[config.mk]
export PLATFORM = asap7
export DESIGN_NAME = ram_pattern_tester
export DESIGN_NICKNAME = d
export VERILOG_FILES = /design/src/rtl/ram_pattern_tester.sv
export SDC_FILE = /design/constraint.sdc
export NUM_CORES = 1
export LEC_CHECK = 0
export BUFFER_PORTS_ARGS = -buffer_cell BUFx3_ASAP7_75t_R
export CAP_MARGIN = 10
export CORE_AREA = 3 3 12.4 12.6
export CORNER = WC
export DETAILED_ROUTE_END_ITERATION = 7
export DIE_AREA = 0 0 15.4 15.6
export PLACE_DENSITY = 0.88
export SLEW_MARGIN = 20
export SYNTH_ARGS = -nofsm -noshare
export SYNTH_HDL_FRONTEND = slang
export SYNTH_SLANG_ARGS = --single-unit
[constraint.sdc]
# times in ps, capacitances in fF
create_clock -name clk -period 695 [get_ports clk]
set_input_delay 0 -clock clk [delete_from_list [all_inputs] [get_ports clk]]
set_output_delay 0 -clock clk [all_outputs]
set_load 2 [all_outputs]
[src/rtl/ram_pattern_tester.sv]
// Two-pass march-style RAM tester: writes P(a)=a^SEED, reads it back, then repeats with ~P(a).
// Mismatches are counted (saturating) and the first failing address is latched.
`timescale 1ns/1ps
module ram_pattern_tester #(
  parameter int              SIZE      = 8,
  parameter int              DEPTH     = 256,
  parameter logic [SIZE-1:0] SEED      = 8'hA5,
  parameter int              ERR_WIDTH = 16
) (
  input  logic                     clk,
  input  logic                     rst,
  input  logic                     start,
  output logic [$clog2(DEPTH)-1:0] ram_address,
  output logic [SIZE-1:0]          ram_write_data,
  output logic                     ram_write_en,
  input  logic [SIZE-1:0]          ram_read_data,
  output logic                     busy,
  output logic                     done,
  output logic                     pass,
  output logic [ERR_WIDTH-1:0]     error_count,
  output logic [$clog2(DEPTH)-1:0] fail_address
);

  localparam int AW = $clog2(DEPTH);
  localparam logic [AW-1:0] LAST_ADDR = AW'(DEPTH - 1);

  typedef enum logic [2:0] {
    IDLE,
    WR0,
    RD0,
    WR1,
    RD1,
    DONE
  } state_t;

  state_t                 state_q, state_d;
  logic [AW-1:0]          addr_q, addr_d;
  logic                   drain_q, drain_d;
  logic                   tag_valid_q, tag_valid_d;
  logic [AW-1:0]          tag_addr_q, tag_addr_d;
  logic [SIZE-1:0]        wdata_q, wdata_d;
  logic                   we_q, we_d;
  logic                   busy_q, busy_d;
  logic                   done_q, done_d;
  logic                   pass_q, pass_d;
  logic [ERR_WIDTH-1:0]   err_q, err_d;
  logic [AW-1:0]          fail_q, fail_d;
  logic [SIZE-1:0]        expected;
  logic                   mismatch;

  function automatic logic [SIZE-1:0] pattern(input logic [AW-1:0] a, input logic inv);
    logic [SIZE-1:0] p;
    p = SIZE'(a) ^ SEED;
    return inv ? ~p : p;
  endfunction

  always_comb begin
    state_d     = state_q;
    addr_d      = addr_q;
    drain_d     = 1'b0;
    tag_valid_d = 1'b0;
    tag_addr_d  = addr_q;
    wdata_d     = '0;
    we_d        = 1'b0;
    busy_d      = busy_q;
    done_d      = 1'b0;
    pass_d      = pass_q;
    err_d       = err_q;
    fail_d      = fail_q;
    expected    = pattern(tag_addr_q, state_q == RD1);
    mismatch    = tag_valid_q && (ram_read_data != expected);

    // A zero error count means no mismatch has been seen yet, since it saturates instead of wrapping.
    if (mismatch) begin
      if (err_q != '1) err_d = err_q + ERR_WIDTH'(1);
      if (err_q == '0) fail_d = tag_addr_q;
    end

    case (state_q)
      IDLE: begin
        if (start) begin
          state_d = WR0;
          addr_d  = '0;
          we_d    = 1'b1;
          wdata_d = pattern('0, 1'b0);
          busy_d  = 1'b1;
          err_d   = '0;
          fail_d  = '0;
          pass_d  = 1'b0;
        end
      end
      WR0, WR1: begin
        if (addr_q == LAST_ADDR) begin
          state_d = (state_q == WR0) ? RD0 : RD1;
          addr_d  = '0;
        end else begin
          addr_d  = addr_q + AW'(1);
          we_d    = 1'b1;
          wdata_d = pattern(addr_d, state_q == WR1);
        end
      end
      RD0, RD1: begin
        tag_valid_d = !drain_q;
        if (drain_q) begin
          addr_d = '0;
          if (state_q == RD0) begin
            state_d = WR1;
            we_d    = 1'b1;
            wdata_d = pattern('0, 1'b1);
          end else begin
            state_d = DONE;
            busy_d  = 1'b0;
            done_d  = 1'b1;
            pass_d  = (err_d == '0);
          end
        end else if (addr_q == LAST_ADDR) begin
          drain_d = 1'b1;
        end else begin
          addr_d = addr_q + AW'(1);
        end
      end
      DONE: begin
        state_d = IDLE;
      end
      default: begin
        state_d = IDLE;
      end
    endcase
  end

  always_ff @(posedge clk or posedge rst) begin
    if (rst) begin
      state_q     <= IDLE;
      addr_q      <= '0;
      drain_q     <= 1'b0;
      tag_valid_q <= 1'b0;
      tag_addr_q  <= '0;
      wdata_q     <= '0;
      we_q        <= 1'b0;
      busy_q      <= 1'b0;
      done_q      <= 1'b0;
      pass_q      <= 1'b0;
      err_q       <= '0;
      fail_q      <= '0;
    end else begin
      state_q     <= state_d;
      addr_q      <= addr_d;
      drain_q     <= drain_d;
      tag_valid_q <= tag_valid_d;
      tag_addr_q  <= tag_addr_d;
      wdata_q     <= wdata_d;
      we_q        <= we_d;
      busy_q      <= busy_d;
      done_q      <= done_d;
      pass_q      <= pass_d;
      err_q       <= err_d;
      fail_q      <= fail_d;
    end
  end

  assign ram_address    = addr_q;
  assign ram_write_data = wdata_q;
  assign ram_write_en   = we_q;
  assign busy           = busy_q;
  assign done           = done_q;
  assign pass           = pass_q;
  assign error_count    = err_q;
  assign fail_address   = fail_q;

endmodule

==> results of run 1 <==
## power by group
part | switching, mW | leakage [nW] | total, mW | internal, mW
logic | 0.0851 | 515 | 0.171 | 0.0853
registers | 0.0150 | 115 | 0.0998 | 0.0846
clock network | 0.0281 | 25.7 | 0.0549 | 0.0268
## final cells by class
cell class                 instances  share of cell area (%)
clock buffer                      13                   2.263
multi-input combinational        209                   39.19
inverter                          58                   4.330
tap                               68                   3.346
timing repair buffer              66                   9.815
sequential                        57                   36.46
tie                               57                   4.207
clock inverter                     3                  0.3936
## per-stage QoR
stage / area (um^2) / hold WS, ps / std cells / power (mW)
after floorplan: 51.99 / 50.19 / 406 / 0.2457
after global placement: 56.98 / 67.49 / 508 / 0.2679
after detailed placement: 56.98 / 69.40 / 508 / 0.2714
after CTS: 58.77 / 4.324 / 527 / 0.3254
after global routing: 59.27 / 3.955 / 531 / 0.3384
final: 59.27 / 5.588 / 531 / 0.3256
## cells in the final DEF (no fill, tap or decap), drive strengths merged, types with 5 or more instances in the layout
cell,count
OR3,12
NAND2,26
AND3,9
TIEHI,57
XOR2,7
DFFASRHQN,57
NOR2,17
AND2,15
OA211,13
BUF,79
XNOR2,19
OA21,9
INV,61
OR2,8
AOI21,5
AND4,11
AO21,26
OR5,5
## sequential cells by signal (all words and copies together), names as in the netlist
| signal | count |
|---|---|
| ram_write_en | 1 |
| state_q | 3 |
| tag_addr_q | 8 |
| busy | 1 |
| ram_address | 8 |
| fail_address | 8 |
| ram_write_data | 8 |
| drain_q | 1 |
| error_count | 16 |
| done | 1 |
| tag_valid_q | 1 |
| pass | 1 |
## routing by layer
layer	track usage [%]	wire length [um]	part of all wire, %
M2	10.51	334	32
M3	11.15	557	53
M4	1.389	108	10
M5	2.200	54	5.1
M6	0	0	0
M7	0	0	0
## worst reg2reg max path: cells and delay by family, from the launching register on
family,cells,stage delay [ps]
flip-flops,1,127
AO/OA/AOI/OAI,2,77
AND/OR/NAND/NOR,6,404
## kinds of logic after synthesis
logic type	Yosys count	synth area share, %
buffers and inverters	83	9.417
XOR/XNOR	26	8.446
other	1	0.08829
AO/OA/AOI/OAI	71	15.80
flip-flops	57	43.61
AND/OR/NAND/NOR	112	22.63
## worst min-delay path by stage
stage,to,from,slack (ps),depth (start not counted)
final,pass,start,6,6
after global routing,pass,start,4,6
after global placement,fail_address[7],rst,67,2
after detailed placement,error_count[4],rst,69,2
after floorplan,pass,start,50,4
after CTS,pass,start,4,6
==> out/qor.log, run 1 <==
INFO  worst_setup_path cpPeakStageDelay=127ps
INFO  detailed_routing average_routed_wire_per_standard_cell=1.985um
INFO  yosys          synthesis.instances=350
INFO  worst_setup_path critical_path_depth=8
INFO  floorplan      die_x_extent=15.40um
INFO  floorplan      die-area=240.2um^2
INFO  yosys          synth.cell_area=49.54um^2
INFO  worst_setup_path r2r_slack=58ps
INFO  clock_network  tritoncts_num_sinks=57
INFO  yosys          ys_ff_latch=57
INFO  yosys          synth.area.top_cells=DFFASRHQNx1, XNOR2x2, INVx1
INFO  yosys          yosys.area.top_type_share=43.61%
INFO  yosys          yosysWarningCount=1
INFO  floorplan      rows=34
INFO  power          power.leakage=655.9nW
INFO  timing         totalNegativeSetupSlack=0ps
INFO  timing         min_period=636.8ps
INFO  clock_network  htreeDepth=3
INFO  yosys          synth_top_flop_cell=DFFASRHQNx1
INFO  clock_network  path_clk_slew=46ps
INFO  yosys          synthArstFlopShare=100.0%
INFO  worst_setup_path worst_path_dominant_cell_family=simple AND/OR/NAND/NOR gates
INFO  floorplan      fp.dieH=15.60um
INFO  placed_design  pre_cts_ws=78.72ps
INFO  min_path       path_class_of_the_lowest_slack_min_delay_path=primary input to flop
INFO  clock_network  post_cts_hold_buffer_count=3
INFO  detailed_routing drc_errors=0
INFO  clock_network  cts_repair_resize_count=0
INFO  worst_setup_path cp.buffers_inverters=0
INFO  timing         rsz_0062_raised_after_global_routing=false
INFO  global_route   grt_start_max_net_pins=38
INFO  clock_network  post-cts-setup-buffer-count=0
INFO  layout         multi_input_area=23.23um^2
INFO  clock_network  cts_buffer_depth=2
INFO  worst_setup_path reg2reg_depth=8
INFO  timing         slew_headroom=37.81%
INFO  worst_setup_path critical_path.cell_chain=OR5x1 > OR5x2 > OR3x2 > AND2x2 > NAND3x2 > AO32x1 > AND4x1 > AO31x2
INFO  layout         syn2layout_area_growth=19.63%
INFO  timing         max_freq=1570MHz
INFO  detailed_routing vias_per_cell=6.774
INFO  timing         max_slew_violation_total_from_the_final_report=0
INFO  yosys          post_synthesis_area_per_instance=0.1416um^2
INFO  layout         fillers=420
INFO  yosys          seq_area_frac_synth=43.61%
INFO  timing         fraction_of_the_cycle_the_final_worst_path_needs=91.63%
INFO  worst_setup_path timing.critical_path.required=759ps
INFO  clock_network  clock_tree_from_tritoncts=done
INFO  floorplan      boundaryPins=55
INFO  global_route   grt-ovfl-total=0
INFO  layout         antennaDiodeCount=0
INFO  power          vdd_drop_max=1.928mV
INFO  yosys          synth_area_leader_cell=DFFASRHQNx1
INFO  worst_setup_path cp-startpoint=error_count[1]
INFO  floorplan      initial_utilization=57.77%
INFO  clock_network  number_of_buffers_inserted_during_clock_tree_synthesis=9
INFO  global_route   grt_first_pass_wirelength=1.630mm
INFO  yosys          ys_top_cells_by_count=DFFASRHQNx1, INVx1, AO21x1
INFO  worst_setup_path critPathCapture=pass
INFO  layout         fin_util=69.11%
INFO  clock_network  insertion_delay=94ps
INFO  flow_run       max-cap-violations=0
INFO  timing         clock_skew=8.803ps
INFO  timing         final.setup.worst_slack=58.15ps
INFO  timing         worst-slew-pin-transition=199.0ps
INFO  worst_setup_path crit_path_end_kind=flop
INFO  yosys          synth.distinct_cells=45
INFO  detailed_routing detail_route.iter0.violations=120
INFO  worst_setup_path worst-path-max-fanout=6
INFO  layout         final-seq-area=21.61um^2
INFO  detailed_routing first_pass_iters=4
INFO  timing         finalSetupViolations=0
INFO  detailed_routing routed_wirelength=1.054mm
INFO  global_route   groute.usage.overall=5.219%
INFO  outcome        outcome=finished, final reports clean
INFO  placed_design  port_buffers=54
INFO  worst_setup_path worstPathArrival=700ps
INFO  placed_design  routabilityCongestion=0.6044
INFO  layout         nets=469
INFO  global_route   first_global_vias=3098
INFO  power          power_density=5494nW/um^2
INFO  clock_network  ctsRootBufferMaster=BUFx2
INFO  worst_setup_path timing.critical_path.slowest_stage_cell=DFFASRHQNx1
INFO  timing         timing.final.hold_violations=0
INFO  worst_setup_path worst_r2r_startpoint=error_count[1]
INFO  worst_setup_path crit_path_start_kind=flop
INFO  worst_setup_path worstSetupPathType=flop to flop
INFO  detailed_routing via_count=3597
INFO  layout         layout-drive-gt1-share=36.07%
INFO  detailed_routing postRouteAntennaNets=0
INFO  worst_setup_path worst_r2r_endpoint=pass
INFO  floorplan      fp.coreArea=85.76um^2
INFO  placed_design  place.detailed.hpwl=836.4um
Note: power is estimated with default switching activity, not from simulation.
==> inputs of run 2 (changes only) <==
Settings changed: BUFFER_PORTS_ARGS -buffer_cell BUFx3_ASAP7_75t_R to -buffer_cell BUFx2_ASAP7_75t_R, CORE_AREA 3 3 12.4 12.6 to 3 3 14.2 11.1, DIE_AREA 0 0 15.4 15.6 to 0 0 17.2 14.1.
==> run 2 against run 1 <==
Clock skew decreased by 2.8 ps. Global-route usage is 0.14 points higher. Power up 1.8%. Design area down 1.3%. Worst hold slack worse by 0.59 ps. Critical path type unchanged. Largest cell class unchanged. Largest power group unchanged.
==> out/qor.log, run 2 (synthesis results as in run 1) <==
INFO  global_route   grt_start_max_net_pins=38 [unchanged]
INFO  timing         final.setup.worst_slack=72.88ps [was 58.15 ps]
INFO  clock_network  insertion_delay=89ps [was 94 ps]
INFO  power          vdd_drop_max=2.737mV [was 1.928 mV]
INFO  layout         flip_flop_count_of_the_largest_register_all_copies_and_words_added=16 [unchanged]
INFO  clock_network  number_of_buffers_inserted_during_clock_tree_synthesis=9 [unchanged]
INFO  timing         finalSetupViolations=0 [unchanged]
INFO  placed_design  pre_cts_ws=84.72ps [was 78.72 ps]
INFO  timing         max_slew_violation_total_from_the_final_report=0 [unchanged]
INFO  clock_network  clock_tree_from_tritoncts=done [unchanged]
INFO  layout         layout.cells.non_filler=521 [was 531]
INFO  layout         layout-drive-gt1-share=36.07% [unchanged]
INFO  global_route   first_global_vias=3229 [was 3098]
INFO  worst_setup_path worstPathArrival=682ps [was 700 ps]
INFO  timing         fraction_of_the_cycle_the_final_worst_path_needs=89.51% [was 91.63%]
INFO  floorplan      fp.dieH=14.10um [was 15.60 um]
INFO  placed_design  place.detailed.instances=499 [was 508]
INFO  power          power.leakage=620.5nW [was 655.9 nW]
INFO  timing         rsz_0062_raised_after_global_routing=false [unchanged]
INFO  detailed_routing first_pass_iters=4 [unchanged]
INFO  flow_run       max-cap-violations=0 [unchanged]
INFO  detailed_routing via_count=3592 [was 3597]
INFO  floorplan      boundaryPins=55 [unchanged]
INFO  placed_design  port_buffers=54 [unchanged]
INFO  detailed_routing detail_route.iter0.violations=103 [was 120]
INFO  detailed_routing routed_wirelength=1.079mm [was 1.054 mm]
INFO  placed_design  routabilityCongestion=0.5942 [was 0.6044]
INFO  power          power_density=5664nW/um^2 [was 5494 nW/um^2]
INFO  worst_setup_path r2r_slack=73ps [was 58 ps]
INFO  timing         slew_headroom=37.21% [was 37.81%]
INFO  worst_setup_path worstSetupPathType=flop to flop [unchanged]
INFO  floorplan      initial_utilization=56.88% [was 57.77%]
INFO  worst_setup_path crit_path_end_kind=flop [unchanged]
INFO  worst_setup_path crit_path_start_kind=flop [unchanged]
INFO  clock_network  htreeDepth=3 [unchanged]
INFO  clock_network  post-cts-setup-buffer-count=0 [unchanged]
INFO  detailed_routing average_routed_wire_per_standard_cell=2.071um [was 1.985 um]
INFO  placed_design  place.detailed.hpwl=843um [was 836.4 um]
INFO  timing         worst-slew-pin-transition=200.9ps [was 199.0 ps]
INFO  clock_network  cts_buffer_depth=2 [unchanged]
INFO  floorplan      die-area=242.5um^2 [was 240.2 um^2]
INFO  outcome        outcome=finished, final reports clean [unchanged]
INFO  layout         syn2layout_area_growth=18.13% [was 19.63%]
INFO  floorplan      fp.coreArea=87.10um^2 [was 85.76 um^2]
INFO  floorplan      die_x_extent=17.20um [was 15.40 um]
INFO  timing         timing.final.hold_violations=0 [unchanged]
INFO  timing         max_freq=1607MHz [was 1570 MHz]
INFO  clock_network  ctsRootBufferMaster=BUFx4 [was BUFx2]
INFO  layout         fin_util=67.19% [was 69.11%]
INFO  layout         nets=469 [unchanged]
INFO  global_route   groute.usage.overall=5.363% [was 5.219%]
INFO  global_route   grt_first_pass_wirelength=1.668mm [was 1.630 mm]
INFO  clock_network  tritoncts_num_sinks=57 [unchanged]
INFO  clock_network  path_clk_slew=30ps [was 46 ps]
INFO  timing         totalNegativeSetupSlack=0ps [unchanged]
INFO  worst_setup_path worst-path-max-fanout=5 [was 6]
INFO  detailed_routing postRouteAntennaNets=0 [unchanged]
INFO  detailed_routing vias_per_cell=6.894 [was 6.774]
INFO  timing         min_period=622.1ps [was 636.8 ps]
INFO  timing         clock_skew=5.998ps [was 8.803 ps]
INFO  layout         antennaDiodeCount=0 [unchanged]
INFO  layout         leading_cell_types_in_the_layout_fill_and_taps_excluded=BUFx2, DFFASRHQNx1, TIEHIx1 [was DFFASRHQNx1, TIEHIx1, INVx1]
INFO  layout         mostFrequentLayoutCell=BUFx2
INFO  timing         hold_slack=5.000ps [was 5.588 ps]
INFO  detailed_routing drc_errors=0 [unchanged]
INFO  global_route   grt-ovfl-total=0 [unchanged]
INFO  worst_setup_path timing.critical_path.required=755ps [was 759 ps]
INFO  min_path       path_class_of_the_lowest_slack_min_delay_path=primary input to async pin [was primary input to flop]
INFO  clock_network  cts_repair_resize_count=0 [unchanged]
INFO  floorplan      rows=29 [was 34]
[run 2: final timing paths]
path / start / endpoint / cells after the start
max reg2reg: error_count[2] / pass / 8
min reg2reg: ram_address[2] / ram_address[2] / 1
max: error_count[2] / pass / 8
max in group asynchronous: rst / ram_address[4] / 6
min in group clk: start / pass / 6
min: rst / error_count[14] / 5
[run 2: layout make-up]
class	instances	area (um^2)
Fill cell	403	28.58
Clock inverter	3	0.2333
Multi-Input combinational cell	209	23.23
Tie cell	57	2.493
Sequential cell	57	21.61
Timing Repair Buffer	66	5.030
Inverter	58	2.566
Clock buffer	13	1.677
Tap cell	58	1.691
[run 2: where the power goes]
part | switching (mW) | total, mW | internal, mW
clock | 0.0285 | 0.0651 | 0.0366
sequential | 0.0139 | 0.0989 | 0.0850
combinational | 0.0863 | 0.167 | 0.0806
[run 2: metal layers]
metal	GRT usage, %	wire (um)	up-vias
M2	11.20	355	1923
M6	0	0	0
M5	2.060	56	0
M1	-	-	1301
M3	11.00	527	307
M7	0	0	-
M4	1.733	139	61
[run 2: critical path, cell delays in order, from the launching register on]
cell and delay (ps):
DFFASRHQNx1 119, OR5x1 87, OR5x2 103, OR3x2 71
AND2x2 49, NAND3x2 35, AO32x1 42, AND4x1 51
AO31x2 35
[run 2: timing repair]
item | CTS | global route
endpoints found under the setup margin | 0 | 0
endpoints found under the hold margin | 37 | 10
hold buffers | 3 | 1
[run 2: per-stage QoR]
stage	total power [mW]	area, um^2
final	0.3315	58.52
after global routing	0.3442	58.52
after CTS	0.3314	58.10
after detailed placement	0.2665	55.97
after global placement	0.2632	55.97
after floorplan	0.2457	51.99
==> inputs of run 3 (changes only) <==
Settings changed: PLACE_DENSITY 0.88 to 0.8.
==> run 3 against run 2 <==
Maximum frequency fell by 0.53%. Power fell by 0.88%. Design area fell by 0.70%. Non-clock buffer count fell by 3. Clock power fell by 2%. Wire length fell by 3.6%. First-iteration DRC count fell by 22%. Core utilization fell by 0.47 points. Sequential power barely moved. Setup slack got worse by 3.3 ps.
==> out/qor.log, run 3 (synthesis results as in run 1) <==
INFO  clock_network  post_cts_hold_buffer_count=3 [unchanged]
INFO  floorplan      boundaryPins=55 [unchanged]
INFO  floorplan      fp.dieH=14.10um [unchanged]
INFO  layout         antennaDiodeCount=0 [unchanged]
INFO  detailed_routing first_pass_iters=4 [unchanged]
INFO  clock_network  cts_buffer_depth=2 [unchanged]
INFO  timing         totalNegativeSetupSlack=0ps [unchanged]
INFO  timing         timing.final.hold_violations=0 [unchanged]
INFO  worst_setup_path critical_path_depth=8 [unchanged]
INFO  global_route   first_global_vias=3118 [was 3229]
INFO  min_path       hold_start=start
INFO  min_path       worst_hold_path.endpoint=pass
INFO  power          power.leakage=612.8nW [was 620.5 nW]
INFO  layout         leading_cell_types_in_the_layout_fill_and_taps_excluded=BUFx2, DFFASRHQNx1, TIEHIx1 [unchanged]
INFO  layout         final-seq-area=21.61um^2 [unchanged]
INFO  detailed_routing average_routed_wire_per_standard_cell=2.008um [was 2.071 um]
INFO  floorplan      initial_utilization=56.88% [unchanged]
INFO  timing         max_freq=1599MHz [was 1607 MHz]
INFO  placed_design  place.detailed.instances=499 [unchanged]
INFO  worst_setup_path worstSetupPathType=flop to flop [unchanged]
INFO  placed_design  place.detailed.hpwl=843.3um [was 843 um]
INFO  placed_design  port_buffers=54 [unchanged]
INFO  worst_setup_path timing.critical_path.required=754ps [was 755 ps]
INFO  flow_run       max-cap-violations=0 [unchanged]
INFO  layout         fillers=459 [was 403]
INFO  floorplan      fp.coreArea=87.10um^2 [unchanged]
INFO  worst_setup_path crit_path_start_kind=flop [unchanged]
INFO  power          power_density=5653nW/um^2 [was 5664 nW/um^2]
INFO  worst_setup_path r2r_slack=70ps [was 73 ps]
INFO  worst_setup_path timing.critical_path.slowest_stage_cell=DFFASRHQNx1 [unchanged]
INFO  global_route   groute.usage.overall=5.209% [was 5.363%]
INFO  layout         flip_flop_count_of_the_largest_register_all_copies_and_words_added=16 [unchanged]
INFO  worst_setup_path worst_path_dominant_cell_family=simple AND/OR/NAND/NOR gates [unchanged]
INFO  layout         multi_input_area=23.23um^2 [unchanged]
INFO  floorplan      rows=29 [unchanged]
INFO  min_path       path_class_of_the_lowest_slack_min_delay_path=primary input to flop [was primary input to async pin]
INFO  timing         min_period=625.5ps [was 622.1 ps]
INFO  floorplan      die-area=242.5um^2 [unchanged]
INFO  clock_network  clock_tree_from_tritoncts=done [unchanged]
INFO  layout         layout-drive-gt1-share=35.65% [was 36.07%]
INFO  timing         max_slew_violation_total_from_the_final_report=0 [unchanged]
INFO  clock_network  insertion_delay=89ps [about the same]
INFO  layout         mostFrequentLayoutCell=BUFx2 [unchanged]
INFO  worst_setup_path reg2reg_depth=8 [unchanged]
INFO  worst_setup_path worst_r2r_startpoint=error_count[2] [unchanged]
INFO  placed_design  routabilityCongestion=0.5812 [was 0.5942]
INFO  global_route   grt_start_max_net_pins=33 [was 38]
INFO  global_route   grt_first_pass_wirelength=1.611mm [was 1.668 mm]
INFO  worst_setup_path crit_path_end_kind=flop [unchanged]
INFO  clock_network  path_clk_slew=31ps [was 30 ps]
INFO  timing         clock_skew=5.889ps [was 5.998 ps]
INFO  min_path       hold_critical_path_depth=6
INFO  layout         syn2layout_area_growth=17.30% [was 18.13%]
INFO  floorplan      die_x_extent=17.20um [unchanged]
INFO  global_route   grt-ovfl-total=0 [unchanged]
INFO  detailed_routing via_count=3551 [was 3592]
INFO  timing         fraction_of_the_cycle_the_final_worst_path_needs=89.99% [was 89.51%]
INFO  timing         finalSetupViolations=0 [unchanged]
INFO  worst_setup_path cpPeakStageDelay=119ps [about the same]
INFO  layout         layout.cells.non_filler=518 [was 521]
INFO  worst_setup_path worst_r2r_endpoint=pass [unchanged]
INFO  detailed_routing postRouteAntennaNets=0 [unchanged]
INFO  clock_network  post-cts-setup-buffer-count=0 [unchanged]
INFO  timing         worst-slew-pin-transition=213.9ps [was 200.9 ps]
INFO  worst_setup_path cp.buffers_inverters=0 [unchanged]
INFO  timing         slew_headroom=33.16% [was 37.21%]
INFO  power          vdd_drop_max=2.415mV [was 2.737 mV]
INFO  worst_setup_path critical_path.cell_chain=OR5x1 > OR5x2 > OR3x2 > AND2x2 > NAND3x2 > AO32x1 > AND4x1 > AO31x2 [unchanged]
INFO  detailed_routing detail_route.iter0.violations=80 [was 103]
INFO  detailed_routing drc_errors=0 [unchanged]
INFO  detailed_routing routed_wirelength=1.040mm [was 1.079 mm]
INFO  clock_network  number_of_buffers_inserted_during_clock_tree_synthesis=9 [unchanged]
INFO  worst_setup_path worst-path-max-fanout=5 [unchanged]
INFO  layout         nets=466 [was 469]
INFO  timing         rsz_0062_raised_after_global_routing=false [unchanged]
INFO  clock_network  htreeDepth=3 [unchanged]
INFO  worst_setup_path worstPathArrival=684ps [was 682 ps]
INFO  outcome        outcome=finished, final reports clean [unchanged]
INFO  clock_network  ctsRootBufferMaster=BUFx4 [unchanged]
INFO  clock_network  tritoncts_num_sinks=57 [unchanged]
INFO  detailed_routing vias_per_cell=6.855 [was 6.894]
INFO  clock_network  cts_repair_resize_count=0 [unchanged]
-- run 3: cell count changes in the layout (fill, tap and decap cells not counted), sizes merged --
cell and change:
BUF -3
-- run 3: final cells by class --
cell class	count	area share, %
Multi-Input combinational cell	209	39.96
Sequential cell	57	37.18
Timing Repair Buffer	63	7.978
Inverter	58	4.415
Tie cell	57	4.290
Tap cell	58	2.910
Clock buffer	13	2.835
Clock inverter	3	0.4265
-- run 3: worst max path at each step --
stage / start / to / slack, ps
3_5_place_dp: error_count[1] / pass / 81
4_1_cts: error_count[2] / pass / 78
2_1_floorplan: error_count[1] / pass / 73
6_report: error_count[2] / pass / 70
3_3_place_gp: error_count[1] / pass / 94
5_1_grt: error_count[1] / pass / 62
-- run 3: power breakdown --
| part | switching (mW) | internal [mW] | total (mW) |
|---|---|---|---|
| combinational | 0.0851 | 0.0802 | 0.166 |
| clock | 0.0282 | 0.0357 | 0.0639 |
| sequential | 0.0138 | 0.0850 | 0.0989 |
-- run 3: tightest hold or removal path, stage by stage --
cell     delay, ps
BUFx2           20
BUFx2           25
INVx1           13
NAND2x1         26
AOI21x1         21
AO31x2          21
-- run 3: through the flow --
| stage | cell area [um^2] | hold WS, ps | util [%] | power [mW] | worst slack, ps |
|---|---|---|---|---|---|
| 2_1_floorplan | 51.99 | 50.19 | - | 0.2457 | 73.19 |
| 3_3_place_gp | 56.00 | 61.70 | 64.30 | 0.2639 | 93.57 |
| 3_5_place_dp | 56.00 | 63.19 | 64.30 | 0.2661 | 81.23 |
| 4_1_cts | 58.12 | 8.865 | 66.72 | 0.3297 | 78.48 |
| 5_1_grt | 58.12 | 11.97 | 66.72 | 0.3421 | 62.10 |
| 6_report | 58.12 | 11.34 | 66.72 | 0.3285 | 69.54 |
-- run 3: metal layers --
layer / GRT usage [%] / wire (um) / vias to the layer above
M1: - / - / 1297
M5: 1.625 / 54 / 0
M3: 9.991 / 484 / 268
M4: 2.226 / 120 / 60
M2: 11.51 / 381 / 1926
M7: 0 / 0 / -
M6: 0 / 0 / 0
